`src/rtl/apb_uart_pkg.sv`:
```
`default_nettype none
// ============================================================================
// Module      : apb_uart_pkg
// Description : Register indices, CTRL/STATUS bit positions and APB FSM
//               states shared by the UART APB register slave.
// Revision    : 1.0 - initial release
// ============================================================================
package apb_uart_pkg;

    localparam int unsigned c_REG_BAUD   = 0;
    localparam int unsigned c_REG_CTRL   = 1;
    localparam int unsigned c_REG_TXDATA = 2;
    localparam int unsigned c_REG_RXDATA = 3;
    localparam int unsigned c_REG_STATUS = 4;
    localparam int unsigned c_REG_COUNT  = 5;

    localparam int unsigned c_CTRL_TX_EN = 0;
    localparam int unsigned c_CTRL_RX_EN = 1;
    localparam int unsigned c_CTRL_RX_IE = 2;
    localparam int unsigned c_CTRL_TX_IE = 3;

    localparam int unsigned c_STAT_TX_FULL  = 0;
    localparam int unsigned c_STAT_TX_EMPTY = 1;
    localparam int unsigned c_STAT_RX_VALID = 2;
    localparam int unsigned c_STAT_RX_OVR   = 3;

    typedef enum logic [0:0] {
        ST_IDLE   = 1'b0,
        ST_ACCESS = 1'b1
    } apb_state_e;

endpackage
`default_nettype wire

```
`src/rtl/uart_sync_fifo.sv`:
```
`default_nettype none
// ============================================================================
// Module      : uart_sync_fifo
// Description : Single-clock FIFO; full/empty resolved by an extra pointer bit.
// Revision    : 1.0 - initial release
// ============================================================================
module uart_sync_fifo #(
    parameter int unsigned WIDTH = 8,
    parameter int unsigned DEPTH = 4
) (
    input  logic             clk,
    input  logic             rst,
    input  logic             i_push,
    input  logic [WIDTH-1:0] i_din,
    input  logic             i_pop,
    output logic [WIDTH-1:0] o_dout,
    output logic             o_full,
    output logic             o_empty
);

    localparam int unsigned c_AW  = $clog2(DEPTH);
    localparam logic [c_AW:0] c_ONE = (c_AW + 1)'(1);

    logic [WIDTH-1:0] r_mem [DEPTH];
    logic [c_AW:0]    r_wr_ptr;
    logic [c_AW:0]    r_rd_ptr;
    logic             w_push;
    logic             w_pop;

    assign w_push = i_push & ~o_full;
    assign w_pop  = i_pop & ~o_empty;

    always_ff @(posedge clk) begin
        if (rst) begin
            r_wr_ptr <= '0;
            r_rd_ptr <= '0;
            for (int i = 0; i < int'(DEPTH); i++) begin
                r_mem[i] <= '0;
            end
        end else begin
            if (w_push) begin
                r_mem[r_wr_ptr[c_AW-1:0]] <= i_din;
                r_wr_ptr                  <= r_wr_ptr + c_ONE;
            end
            if (w_pop) begin
                r_rd_ptr <= r_rd_ptr + c_ONE;
            end
        end
    end

    assign o_empty = (r_wr_ptr == r_rd_ptr);
    assign o_full  = (r_wr_ptr[c_AW] != r_rd_ptr[c_AW]) &&
                     (r_wr_ptr[c_AW-1:0] == r_rd_ptr[c_AW-1:0]);
    assign o_dout  = r_mem[r_rd_ptr[c_AW-1:0]];

endmodule
`default_nettype wire

```
`src/rtl/apb_uart_regs.sv`:
```
`default_nettype none
// ============================================================================
// Module      : apb_uart_regs
// Description : APB register slave for the UART: BAUD/CTRL registers, TX FIFO,
//               RX capture with overrun detection and a maskable interrupt.
// Revision    : 1.0 - initial release
// ============================================================================
module apb_uart_regs
    import apb_uart_pkg::*;
#(
    parameter int unsigned DATA_W      = 8,
    parameter int unsigned ADDR_W      = 3,
    parameter int unsigned TXF_DEPTH   = 4,
    parameter int unsigned WAIT_STATES = 0,
    parameter int unsigned BAUD_RESET  = 27
) (
    input  logic              pclk,
    input  logic              preset,
    input  logic              psel,
    input  logic              penable,
    input  logic              pwrite,
    input  logic [ADDR_W-1:0] paddr,
    input  logic [DATA_W-1:0] pwdata,
    output logic [DATA_W-1:0] prdata,
    output logic              pready,
    output logic              pslverr,
    output logic [DATA_W-1:0] baud_val,
    output logic [DATA_W-1:0] tx_data,
    output logic              tx_valid,
    input  logic              tx_ready,
    input  logic [DATA_W-1:0] rx_data,
    input  logic              rx_strobe,
    output logic              irq
);

    localparam logic [1:0] c_WAIT = 2'(WAIT_STATES);

    apb_state_e        r_state;
    apb_state_e        w_state_nxt;
    logic [1:0]        r_wait_cnt;
    logic [1:0]        w_wait_cnt_nxt;
    logic              w_done;

    logic [DATA_W-1:0] r_baud;
    logic [3:0]        r_ctrl;
    logic [DATA_W-1:0] r_rx_byte;
    logic              r_rx_valid;
    logic              r_rx_overrun;

    logic [31:0]       w_idx;
    logic              w_bad_idx;
    logic              w_err;
    logic              w_wr;
    logic              w_rd;
    logic              w_rx_read;
    logic              w_tx_push;
    logic              w_tx_pop;
    logic              w_tx_full;
    logic              w_tx_empty;
    logic [DATA_W-1:0] w_status;
    logic [DATA_W-1:0] w_rdata;

    always_ff @(posedge pclk) begin
        if (preset) begin
            r_state    <= ST_IDLE;
            r_wait_cnt <= '0;
        end else begin
            r_state    <= w_state_nxt;
            r_wait_cnt <= w_wait_cnt_nxt;
        end
    end

    always_comb begin
        w_state_nxt    = r_state;
        w_wait_cnt_nxt = r_wait_cnt;
        w_done         = 1'b0;
        case (r_state)
            ST_IDLE: begin
                if (psel && !penable) begin
                    w_state_nxt    = ST_ACCESS;
                    w_wait_cnt_nxt = '0;
                end
            end
            ST_ACCESS: begin
                if (!psel) begin
                    w_state_nxt    = ST_IDLE;
                    w_wait_cnt_nxt = '0;
                end else if (penable) begin
                    if (r_wait_cnt == c_WAIT) begin
                        w_done         = 1'b1;
                        w_state_nxt    = ST_IDLE;
                        w_wait_cnt_nxt = '0;
                    end else begin
                        w_wait_cnt_nxt = r_wait_cnt + 2'd1;
                    end
                end
            end
            default: w_state_nxt = ST_IDLE;
        endcase
    end

    assign w_idx     = 32'(paddr);
    assign w_bad_idx = (w_idx >= c_REG_COUNT);
    assign w_err     = w_done && (w_bad_idx ||
                       (pwrite && (w_idx == c_REG_TXDATA) && w_tx_full) ||
                       (pwrite && (w_idx == c_REG_RXDATA)));
    assign w_wr      = w_done && pwrite && !w_err;
    assign w_rd      = w_done && !pwrite && !w_err;
    assign w_rx_read = w_rd && (w_idx == c_REG_RXDATA);
    assign w_tx_push = w_wr && (w_idx == c_REG_TXDATA);
    assign w_tx_pop  = tx_valid && tx_ready;

    always_ff @(posedge pclk) begin
        if (preset) begin
            r_baud       <= DATA_W'(BAUD_RESET);
            r_ctrl       <= '0;
            r_rx_byte    <= '0;
            r_rx_valid   <= 1'b0;
            r_rx_overrun <= 1'b0;
        end else begin
            if (w_wr && (w_idx == c_REG_BAUD)) begin
                r_baud <= pwdata;
            end
            if (w_wr && (w_idx == c_REG_CTRL)) begin
                r_ctrl <= pwdata[3:0];
            end
            if (w_wr && (w_idx == c_REG_STATUS) && pwdata[c_STAT_RX_OVR]) begin
                r_rx_overrun <= 1'b0;
            end
            if (w_rx_read) begin
                r_rx_valid <= 1'b0;
            end
            // A byte landing while the old one is being read is not an overrun.
            if (rx_strobe && r_ctrl[c_CTRL_RX_EN]) begin
                if (!r_rx_valid || w_rx_read) begin
                    r_rx_byte  <= rx_data;
                    r_rx_valid <= 1'b1;
                end else begin
                    r_rx_overrun <= 1'b1;
                end
            end
        end
    end

    always_comb begin
        w_status                  = '0;
        w_status[c_STAT_TX_FULL]  = w_tx_full;
        w_status[c_STAT_TX_EMPTY] = w_tx_empty;
        w_status[c_STAT_RX_VALID] = r_rx_valid;
        w_status[c_STAT_RX_OVR]   = r_rx_overrun;
    end

    always_comb begin
        w_rdata = '0;
        if (w_rd) begin
            case (w_idx)
                c_REG_BAUD:   w_rdata = r_baud;
                c_REG_CTRL:   w_rdata = DATA_W'(r_ctrl);
                c_REG_RXDATA: w_rdata = r_rx_byte;
                c_REG_STATUS: w_rdata = w_status;
                default:      w_rdata = '0;
            endcase
        end
    end

    uart_sync_fifo #(
        .WIDTH (DATA_W),
        .DEPTH (TXF_DEPTH)
    ) u_tx_fifo (
        .clk     (pclk),
        .rst     (preset),
        .i_push  (w_tx_push),
        .i_din   (pwdata),
        .i_pop   (w_tx_pop),
        .o_dout  (tx_data),
        .o_full  (w_tx_full),
        .o_empty (w_tx_empty)
    );

    assign prdata   = w_rdata;
    assign pready   = w_done;
    assign pslverr  = w_err;
    assign baud_val = r_baud;
    assign tx_valid = !w_tx_empty && r_ctrl[c_CTRL_TX_EN];
    assign irq      = (r_ctrl[c_CTRL_RX_IE] && (r_rx_valid || r_rx_overrun)) ||
                      (r_ctrl[c_CTRL_TX_IE] && w_tx_empty);

endmodule
`default_nettype wire

```
`config.mk`:
```
export PLATFORM = ihp-sg13g2
export DESIGN_NAME = apb_uart_regs
export DESIGN_NICKNAME = d
export VERILOG_FILES = /design/src/rtl/apb_uart_pkg.sv /design/src/rtl/uart_sync_fifo.sv /design/src/rtl/apb_uart_regs.sv
export SDC_FILE = /design/constraint.sdc
export NUM_CORES = 1
export LEC_CHECK = 0
export BUFFER_PORTS_ARGS = -buffer_cell sg13g2_buf_2
export CORE_UTILIZATION = 52
export CTS_BUF_LIST = sg13g2_buf_16
export DETAILED_ROUTE_END_ITERATION = 8
export PLACE_DENSITY = 0.8
export SLEW_MARGIN = 0
export SYNTH_ARGS = -nofsm -noshare
export SYNTH_HDL_FRONTEND = slang
export SYNTH_SLANG_ARGS = --single-unit
```
`constraint.sdc`:
```
create_clock -name pclk -period 1.5 [get_ports pclk]
set_clock_uncertainty 0.15 [all_clocks]
set_input_delay 0.225 -clock pclk [delete_from_list [all_inputs] [get_ports pclk]]
set_output_delay 0.225 -clock pclk [all_outputs]
set_load 0.03 [all_outputs]
```
==> run metrics, run 1 <==
crit-path max cell delay 200 ps; Setup CP Type register to output pin; Die Width 147 µm; Root Buffer buf_16; Avg WL per Cell 23.2 µm; leakage 287 nW; drt pass-1 iters 4; DIE HEIGHT 147 µm; # Max-Cap Violations 0; vias in the first global route 2988; CP Data Required Time 1120 ps; status complete, but fails checks; number of port buffers 53; Final min period 1450 ps; commonest non-fill, non-tap cell in the layout nor2b_1; tap cell count 0; setup ws final 51.5 ps; most frequent cells in the layout 66 x nor2b_1, 65 x tiehi, 61 x dfrbpq_1, 57 x buf_2, 50 x mux2_1; net switching power 0.875 mW; sequential fraction of design power 0.469; Slew headroom 0.896; Multi-input gate area 3110 µm²; Comb pwr share 0.091; pre-CTS setup slack -9.21 ps; clock network fraction of design power 0.440; area grow syn2layout 32.1%; Syn Area/Cell 18.5 µm²; number of buffers created by CTS 17; FMAX 0.690 GHz; layout cell share with drive strength beyond 1 0.182; top_reg_cell synth dfrbpq_1; Post-Syn Area 6490 µm²; Worst EP arrival 1070 ps; Post-Route WL 12100 µm; clock sinks 65; CORE AREA 12200 µm²; failing checks max-fanout violations; via/cell ratio 5.61; later-pin clock latency in the skew report 210 ps; RePlAce Congestion 0.529; Final period util 0.966; Power Internal 4.34 mW; max-fanout violation count 1; Routed Antenna Nets 0; Storage cell area 3190 µm²; Syn. warnings 1; layout net count 536; largest net degree at the start of global routing 17; via count 2934; clock tree from TritonCTS built; GRT Residual Overflow 0; Worst Hold Class primary input to register; Pwr Density 609 nW/µm²; Final HPWL DP 9000 µm; first-pass GRT wire length 19200 µm; Initial DRC Count 173; CTS max path bufs 2; Initial Util 0.531; Switching Share 0.168; crit path max fanout 4; slowest cell on the critical path dfrbpq_2; DRC Markers 0; cts hold-fix bufs 0; Total Routing Usage GR 0.0792; Synth Register Bits 65; Post-Syn Instances 350; VDD IR max 5.05 mV; Cell variety after synth 33; Slew Limit Fails 0; antenna diode count 0; final hold vios 0; IO Pins 54; CP startpoint kind register; antenna violations before repair 0; H-Tree Depth 4; Tightest Pin Transition 260 ps; RSZ-0062 raised after global routing yes; Setup crit end kind output pin; final setup violation count 0; Site Rows 29; sequential element share of the synthesized area 0.491; clock transition at the registers of the reported paths 20 ps; Hold WS 39.5 ps; full die area 21500 µm²; CP Cell Sequence and3_1 > buf_8 > nand2_2 > or2_1 > nor2_1 > buf_2; Fillers 556
## through the flow
stage               setup TNS (ps)  total power, mW   util  cell area, µm²  instances
floorplan                        0             2.79      -            6950        414
global placement                 0             2.89  0.616            7520        477
detailed placement           -17.4             2.90  0.616            7520        477
CTS                              0             5.21  0.691            8440        511
global route                 -38.7             5.35  0.702            8570        523
finish                           0             5.22  0.702            8570        523
## power by group through the flow
| stage | sequential, mW | clock (mW) | combinational (mW) |
|---|---|---|---|
| detailed placement | 2.46 | 0 | 0.432 |
| finish | 2.45 | 2.30 | 0.474 |
| floorplan | 2.43 | 0 | 0.360 |
| CTS | 2.45 | 2.32 | 0.444 |
| global placement | 2.46 | 0 | 0.423 |
| global route | 2.45 | 2.39 | 0.503 |
## synthesized netlist by cell type, types with 2 or more instances
master,n,area (µm²)
nor2b_1,66,599
dfrbpq_1,65,3180
mux2_1,50,907
nand2_1,21,152
a21oi_1,20,181
buf_1,19,138
nand2b_1,17,154
nand3_1,11,99.8
nor2_1,11,79.8
a22oi_1,9,97.6
mux4_1,8,305
inv_1,6,32.7
nand3b_1,5,63.5
nor3_1,5,45.4
o21ai_1,5,45.4
or2_1,5,45.4
nor4_1,4,43.5
nand4_1,3,32.7
xor2_1,3,43.5
and4_1,2,29.0
buf_2,2,18.1
or4_1,2,29.0
## worst paths after layout
check                         from                    end  slack, ps  depth (start not counted)
max                        r_state              prdata[2]         50                          6
min                           psel                r_state         40                          3
max reg2reg  u_tx_fifo.r_wr_ptr[1]  u_tx_fifo.r_mem[1][7]         60                          5
min reg2reg                r_state                r_state        170                          2
## critical path, delay by kind of cell, from the launching register on
kind                   cells  cell delay [ps]
flip-flops                 1              200
buffers and inverters      2              220
AND/OR/NAND/NOR            4              450
## cell type report
class | instances | area share
clock inverter | 15 | 0.00953
timing repair buffer | 99 | 0.106
sequential | 65 | 0.372
inverter | 6 | 0.00381
multi-input combinational | 256 | 0.363
clock buffer | 17 | 0.0900
tie | 65 | 0.0550
## flip-flops by register name, summed over array words and instances (netlist names), named ones only
register            cells
r_rx_overrun            1
u_tx_fifo.r_wr_ptr      3
u_tx_fifo.r_mem        32
r_rx_byte               8
r_ctrl                  4
baud_val                8
u_tx_fifo.r_rd_ptr      3
r_state                 1
r_wait_cnt              2
r_rx_valid              1
## per-layer routing
metal | vias to the layer above | track usage | wire length (µm)
Metal5 | - | 0 | 5
Metal4 | 2 | 0.000429 | 332
Metal3 | 83 | 0.111 | 4790
Metal2 | 1302 | 0.219 | 7000
Metal1 | 1547 | - | -
## what timing repair did
item / 4_1_cts / 5_1_grt
setup endpoints to repair: 11 / 23
gates resized for setup: 9 / 5
setup buffers: 2 / 12
pin swaps: 5 / 8
## cells by family after synthesis
kind of cell | Yosys count | share of synthesized area
buffers and inverters | 28 | 0.0327
DFF | 65 | 0.491
xor gates and xnor gates | 4 | 0.00895
muxes | 58 | 0.187
AOI/OAI and AO/OA | 35 | 0.0523
and+or+nand+nor | 159 | 0.227
other | 1 | 0.00112
(Power assumes the default switching activity.)
==> run 2: changes to the inputs <==
Settings changed: CTS_BUF_LIST sg13g2_buf_16 to unset.
==> run metrics, run 2 (synthesis results as in run 1) <==
status complete, but fails checks; failing checks max-fanout violations, negative setup slack; Slew headroom 0.896 (about the same); DIE HEIGHT 147 µm (unchanged); Pwr Density 491 nW/µm² (-19%); Tightest Pin Transition 262 ps (+1.47 ps); clock tree from TritonCTS built; largest register by flop count u_tx_fifo.r_mem; layout cell share with drive strength beyond 1 0.203 (+0.0209); commonest non-fill, non-tap cell in the layout nor2b_1; IO Pins 54 (unchanged); placed cells 477 (unchanged); later-pin clock latency in the skew report 330 ps (+120 ps); Final period util 1.06 (+0.0968); CP Data Required Time 1120 ps (about the same); Avg WL per Cell 23.1 µm (-0.43%); number of port buffers 53 (unchanged); number of buffers created by CTS 17 (unchanged); DRC Markers 0 (unchanged); vias in the first global route 3126 (+4.6%); Root Buffer buf_4; Worst EP arrival 1220 ps (+150 ps); Post-Route WL 12800 µm (+5.3%); Site Rows 29 (unchanged); Die Width 147 µm (unchanged); antenna diode count 0 (unchanged); Initial Util 0.531 (unchanged); antenna violations before repair 0 (unchanged); Worst Hold Class primary input to register; CORE AREA 12200 µm² (unchanged); via/cell ratio 5.53 (-1.5%); Final min period 1590 ps (+145 ps); leakage 284 nW (-0.82%); CTS max path bufs 2 (unchanged); drt pass-1 iters 5 (+1); tap cell count 0 (unchanged); FMAX 0.628 GHz (-9.1%); layout net count 566 (+5.6%); most frequent cells in the layout 66 x nor2b_1, 65 x tiehi, 57 x dfrbpq_1, 51 x buf_2, 50 x mux2_1; Post-Layout Cell Count 553 (+5.7%); Fillers 520 (-6.5%); Initial DRC Count 164 (-5.2%); max-fanout violation count 1 (unchanged); full die area 21500 µm² (unchanged); max FFs per register 32 (unchanged); crit path max fanout 4 (unchanged); # Max-Cap Violations 0 (unchanged); WL Metal2 7330 µm (+4.7%); clock sinks 65 (unchanged); largest net degree at the start of global routing 17 (unchanged); final hold vios 0 (unchanged); Metal4 routed WL 491 µm (+48%); Setup CP Type register to output pin; routed wl Metal3 4950 µm (+3.4%); RSZ-0062 raised after global routing yes; first-pass GRT wire length 20000 µm (+4.2%); clock transition at the registers of the reported paths 30 ps (about the same); H-Tree Depth 4 (unchanged); RePlAce Congestion 0.529 (unchanged); setup ws final -93.6 ps (-145 ps); GRT Residual Overflow 0 (unchanged); CP startpoint kind register; Slew Limit Fails 0 (unchanged); final setup violation count 8 (+8); Total Routing Usage GR 0.0826 (+0.00339); Design Power 4.30 mW (-18%); area grow syn2layout 34.9%; Final HPWL DP 9000 µm (unchanged); Setup crit end kind output pin; via count 3056 (+4.2%); Routed Antenna Nets 0 (unchanged); VDD IR max 9.48 mV (+88%)
[run 2: path summary, 6_finish.rpt]
kind | slack (ps) | end | from | cells past startpoint
setup / recovery | -90 | prdata[0] | r_state | 6
hold / removal | 20 | r_rx_byte[4] | rx_data[4] | 3
setup reg to reg | 60 | u_tx_fifo.r_mem[1][7] | r_state | 8
hold reg to reg | 180 | baud_val[5] | baud_val[5] | 2
[run 2: layer usage]
metal / vias to the layer above / share of wire / global-route usage
Metal3: 81 / 0.39 / 0.116
Metal5: - / 0 / 0
Metal2: 1376 / 0.57 / 0.225
Metal4: 0 / 0.038 / 0.00257
Metal1: 1599 / - / -
[run 2: cell type report]
| cell class | count | area (µm²) | share of cell area |
|---|---|---|---|
| flip-flops and latches | 65 | 3200 | 0.366 |
| multi-input cells | 256 | 3140 | 0.359 |
| repair buffers | 129 | 1430 | 0.163 |
| tie cells | 65 | 472 | 0.0539 |
| clock buffers | 17 | 392 | 0.0448 |
| clock inverters | 15 | 81.6 | 0.00933 |
| inverters | 6 | 34.5 | 0.00394 |
[run 2: critical path: stages, from the launching register on]
cell and delay, ps:
dfrbpq_2 190, and3_1 140, buf_8 90, nand2_2 70, or2_2 190, a21oi_1 80, buf_2 130
[run 2: metrics by stage]
step | utilization | TNS, ps | cell area, µm² | setup slack (ps) | hold WS (ps)
6_report | 0.717 | -409 | 8750 | -93.6 | 22.0
5_1_grt | 0.717 | -1350 | 8750 | -170 | 3.83
4_1_cts | 0.700 | -535 | 8550 | -58.3 | 1.85
3_5_place_dp | 0.616 | -17.4 | 7520 | -9.21 | 167
3_3_place_gp | 0.616 | 0 | 7520 | 36.0 | 162
2_1_floorplan | - | 0 | 6950 | 13.4 | 143
[run 2: repair_timing]
item / 4_1_cts / 5_1_grt
setup buffers: 14 / 15
hold buffers: 18 / 0
gates cloned: 0 / 0
setup endpoints to repair: 19 / 57
pin swaps: 13 / 7
hold endpoints to repair: 22 / 0
resized for setup: 29 / 17
[run 2: where the power goes]
group          total [mW]  switching, mW  internal, mW
registers            2.44         0.0434          2.40
clock network        1.34          0.512         0.832
logic               0.512          0.205         0.307
==> run 3: changes to the inputs <==
Settings changed: CORE_MARGIN set to 35, CORE_UTILIZATION 52 to 40, CTS_CLUSTER_SIZE set to 6, PLACE_DENSITY 0.8 to 0.64.
==> run metrics, run 3 (synthesis results as in run 1) <==
status complete, but fails checks; failing checks max-fanout violations, negative setup slack; CP Cell Sequence xor2_1 > nor3_2 > buf_1 > buf_8 > nor2_2 > buf_4; Hold WS 15.7 ps (-6.24 ps); DP Area 7570 µm² (+0.68%); Setup CP Type register to output pin; Pwr Density 500 nW/µm² (+1.9%); Die Width 197 µm (+35%); leakage 469 nW (+65%); later-pin clock latency in the skew report 330 ps (about the same); Metal4 routed WL 95 µm (-81%); layout cell share with drive strength beyond 1 0.195 (-0.00763); routed wl Metal3 5990 µm (+21%); Setup crit end kind output pin; H-Tree Depth 4 (unchanged); antenna diode count 0 (unchanged); Routed Antenna Nets 0 (unchanged); full die area 38900 µm² (+81%); Fillers 854 (+64%); Worst EP arrival 1170 ps (-50 ps); Initial DRC Count 123 (-25%); via count 2887 (-5.5%); largest register by flop count u_tx_fifo.r_mem; setup ws final -46.0 ps (+47.6 ps); DIE HEIGHT 197 µm (+35%); drt pass-1 iters 4 (-1); Initial Util 0.422 (-0.110); CP startpoint kind register; most frequent cells in the layout 66 x nor2b_1, 65 x tiehi, 59 x dfrbpq_1, 52 x buf_2, 50 x mux2_1; clock transition at the registers of the reported paths 30 ps (about the same); CP Data Required Time 1120 ps (about the same); Post-Route WL 13300 µm (+4.2%); RSZ-0062 raised after global routing yes; first-pass GRT wire length 20500 µm (+2.7%); crit-path max cell delay 210 ps (+20 ps); final hold vios 0 (unchanged); Storage cell area 3200 µm² (-0.11%); crit path max fanout 5 (+1); via/cell ratio 5.26 (-4.8%); RePlAce Congestion 0.527 (-0.30%); FMAX 0.647 GHz (+3.1%); Worst Hold Class primary input to register; number of buffers created by CTS 17 (unchanged); final setup violation count 5 (-3); Final HPWL DP 10100 µm (+13%); antenna violations before repair 0 (unchanged); slowest cell on the critical path dfrbpq_1; Root Buffer buf_4; Avg WL per Cell 24.2 µm (+5.0%); CORE AREA 15400 µm² (+26%); Slew headroom 0.886 (-0.00932); # Max-Cap Violations 0 (unchanged); Total Routing Usage GR 0.0463 (-0.0362); area grow syn2layout 33.6%; CP delay by family, top buffers and inverters; number of port buffers 53 (unchanged); max-fanout violation count 1 (unchanged); WP buf/inv 3 (+1); tap cell count 0 (unchanged); largest net degree at the start of global routing 17 (unchanged); Multi-input gate area 3130 µm² (-0.29%); vias in the first global route 3073 (-1.7%); DRC Markers 0 (unchanged); commonest non-fill, non-tap cell in the layout nor2b_1; design area 8670 µm² (-0.93%); max FFs per register 32 (unchanged); WL Metal2 7220 µm (-1.5%); CTS max path bufs 2 (unchanged); Site Rows 32 (+10%); Slew Limit Fails 0 (unchanged); clock sinks 65 (unchanged); Final min period 1550 ps (-47.6 ps); Tightest Pin Transition 285 ps (+23.4 ps); Design Power 4.33 mW (+0.92%); clock tree from TritonCTS built; GRT Residual Overflow 0 (unchanged); Final period util 1.03 (-0.0317); layout net count 562 (-0.71%); IO Pins 54 (unchanged); VDD IR max 3.73 mV (-61%)
==> run 3: cell types whose count changed in the layout (fill, tap and decap cells not counted) <==
cell           change
a21oi_1            +1
a21oi_2            -1
and3_1             -1
and3_2             +1
and4_1             +1
and4_2             -1
buf_1              -2
buf_2              +1
buf_8              -2
dfrbpq_1           +2
dfrbpq_2           -2
dlygate4sd3_1      -1
or2_1              +1
or2_2              -1
==> run 3: final timing paths <==
check,start,to,slack (ps),cells after the start
min,rx_data[5],r_rx_byte[5],20,3
max,u_tx_fifo.r_rd_ptr[2],tx_valid,-50,6
max reg2reg,r_wait_cnt[1],r_rx_byte[3],90,7
min reg2reg,baud_val[5],baud_val[5],180,2
==> run 3: worst register-to-register path, stage by stage, from the launching register on <==
cell and delay [ps]:
dfrbpq_2 200, nor4_2 180, buf_1 110, buf_1 70
nand3_1 170, a21oi_2 130, buf_8 110, mux2_1 160
==> run 3: report_power, final <==
| group | switching [mW] | internal, mW | total (mW) |
|---|---|---|---|
| clock | 0.523 | 0.833 | 1.36 |
| combinational | 0.202 | 0.337 | 0.540 |
| sequential | 0.0456 | 2.39 | 2.44 |
| total | 0.771 | 3.56 | 4.33 |
==> run 3: layout make-up <==
class	count	area share
multi-input combinational	256	0.362
clock buffer	17	0.0452
sequential	65	0.369
tie	65	0.0544
timing repair buffer	125	0.157
inverter	6	0.00398
clock inverter	15	0.00942
==> run 3: stage by stage <==
step	util	TNS (ps)	instances	setup WS [ps]
3_3_place_gp	0.492	0	481	73.2
6_report	0.563	-164	549	-46.0
2_1_floorplan	-	0	414	13.4
5_1_grt	0.563	-977	549	-139
4_1_cts	0.548	-209	539	-68.8
3_5_place_dp	0.492	0	481	55.3
==> run 3: layer usage <==
metal,vias to the layer above,part of all wire,GRT usage
Metal5,-,0,0
Metal4,0,0.0071,0
Metal3,24,0.45,0.0772
Metal2,1264,0.54,0.112
Metal1,1599,-,-
==> run 3: what timing repair did <==
action	in CTS	in global routing
gates resized for setup	17	20
setup buffers	13	8
endpoints found under the setup margin	20	35
pin swaps	11	11
endpoints found under the hold margin	18	3
hold buffers	14	3
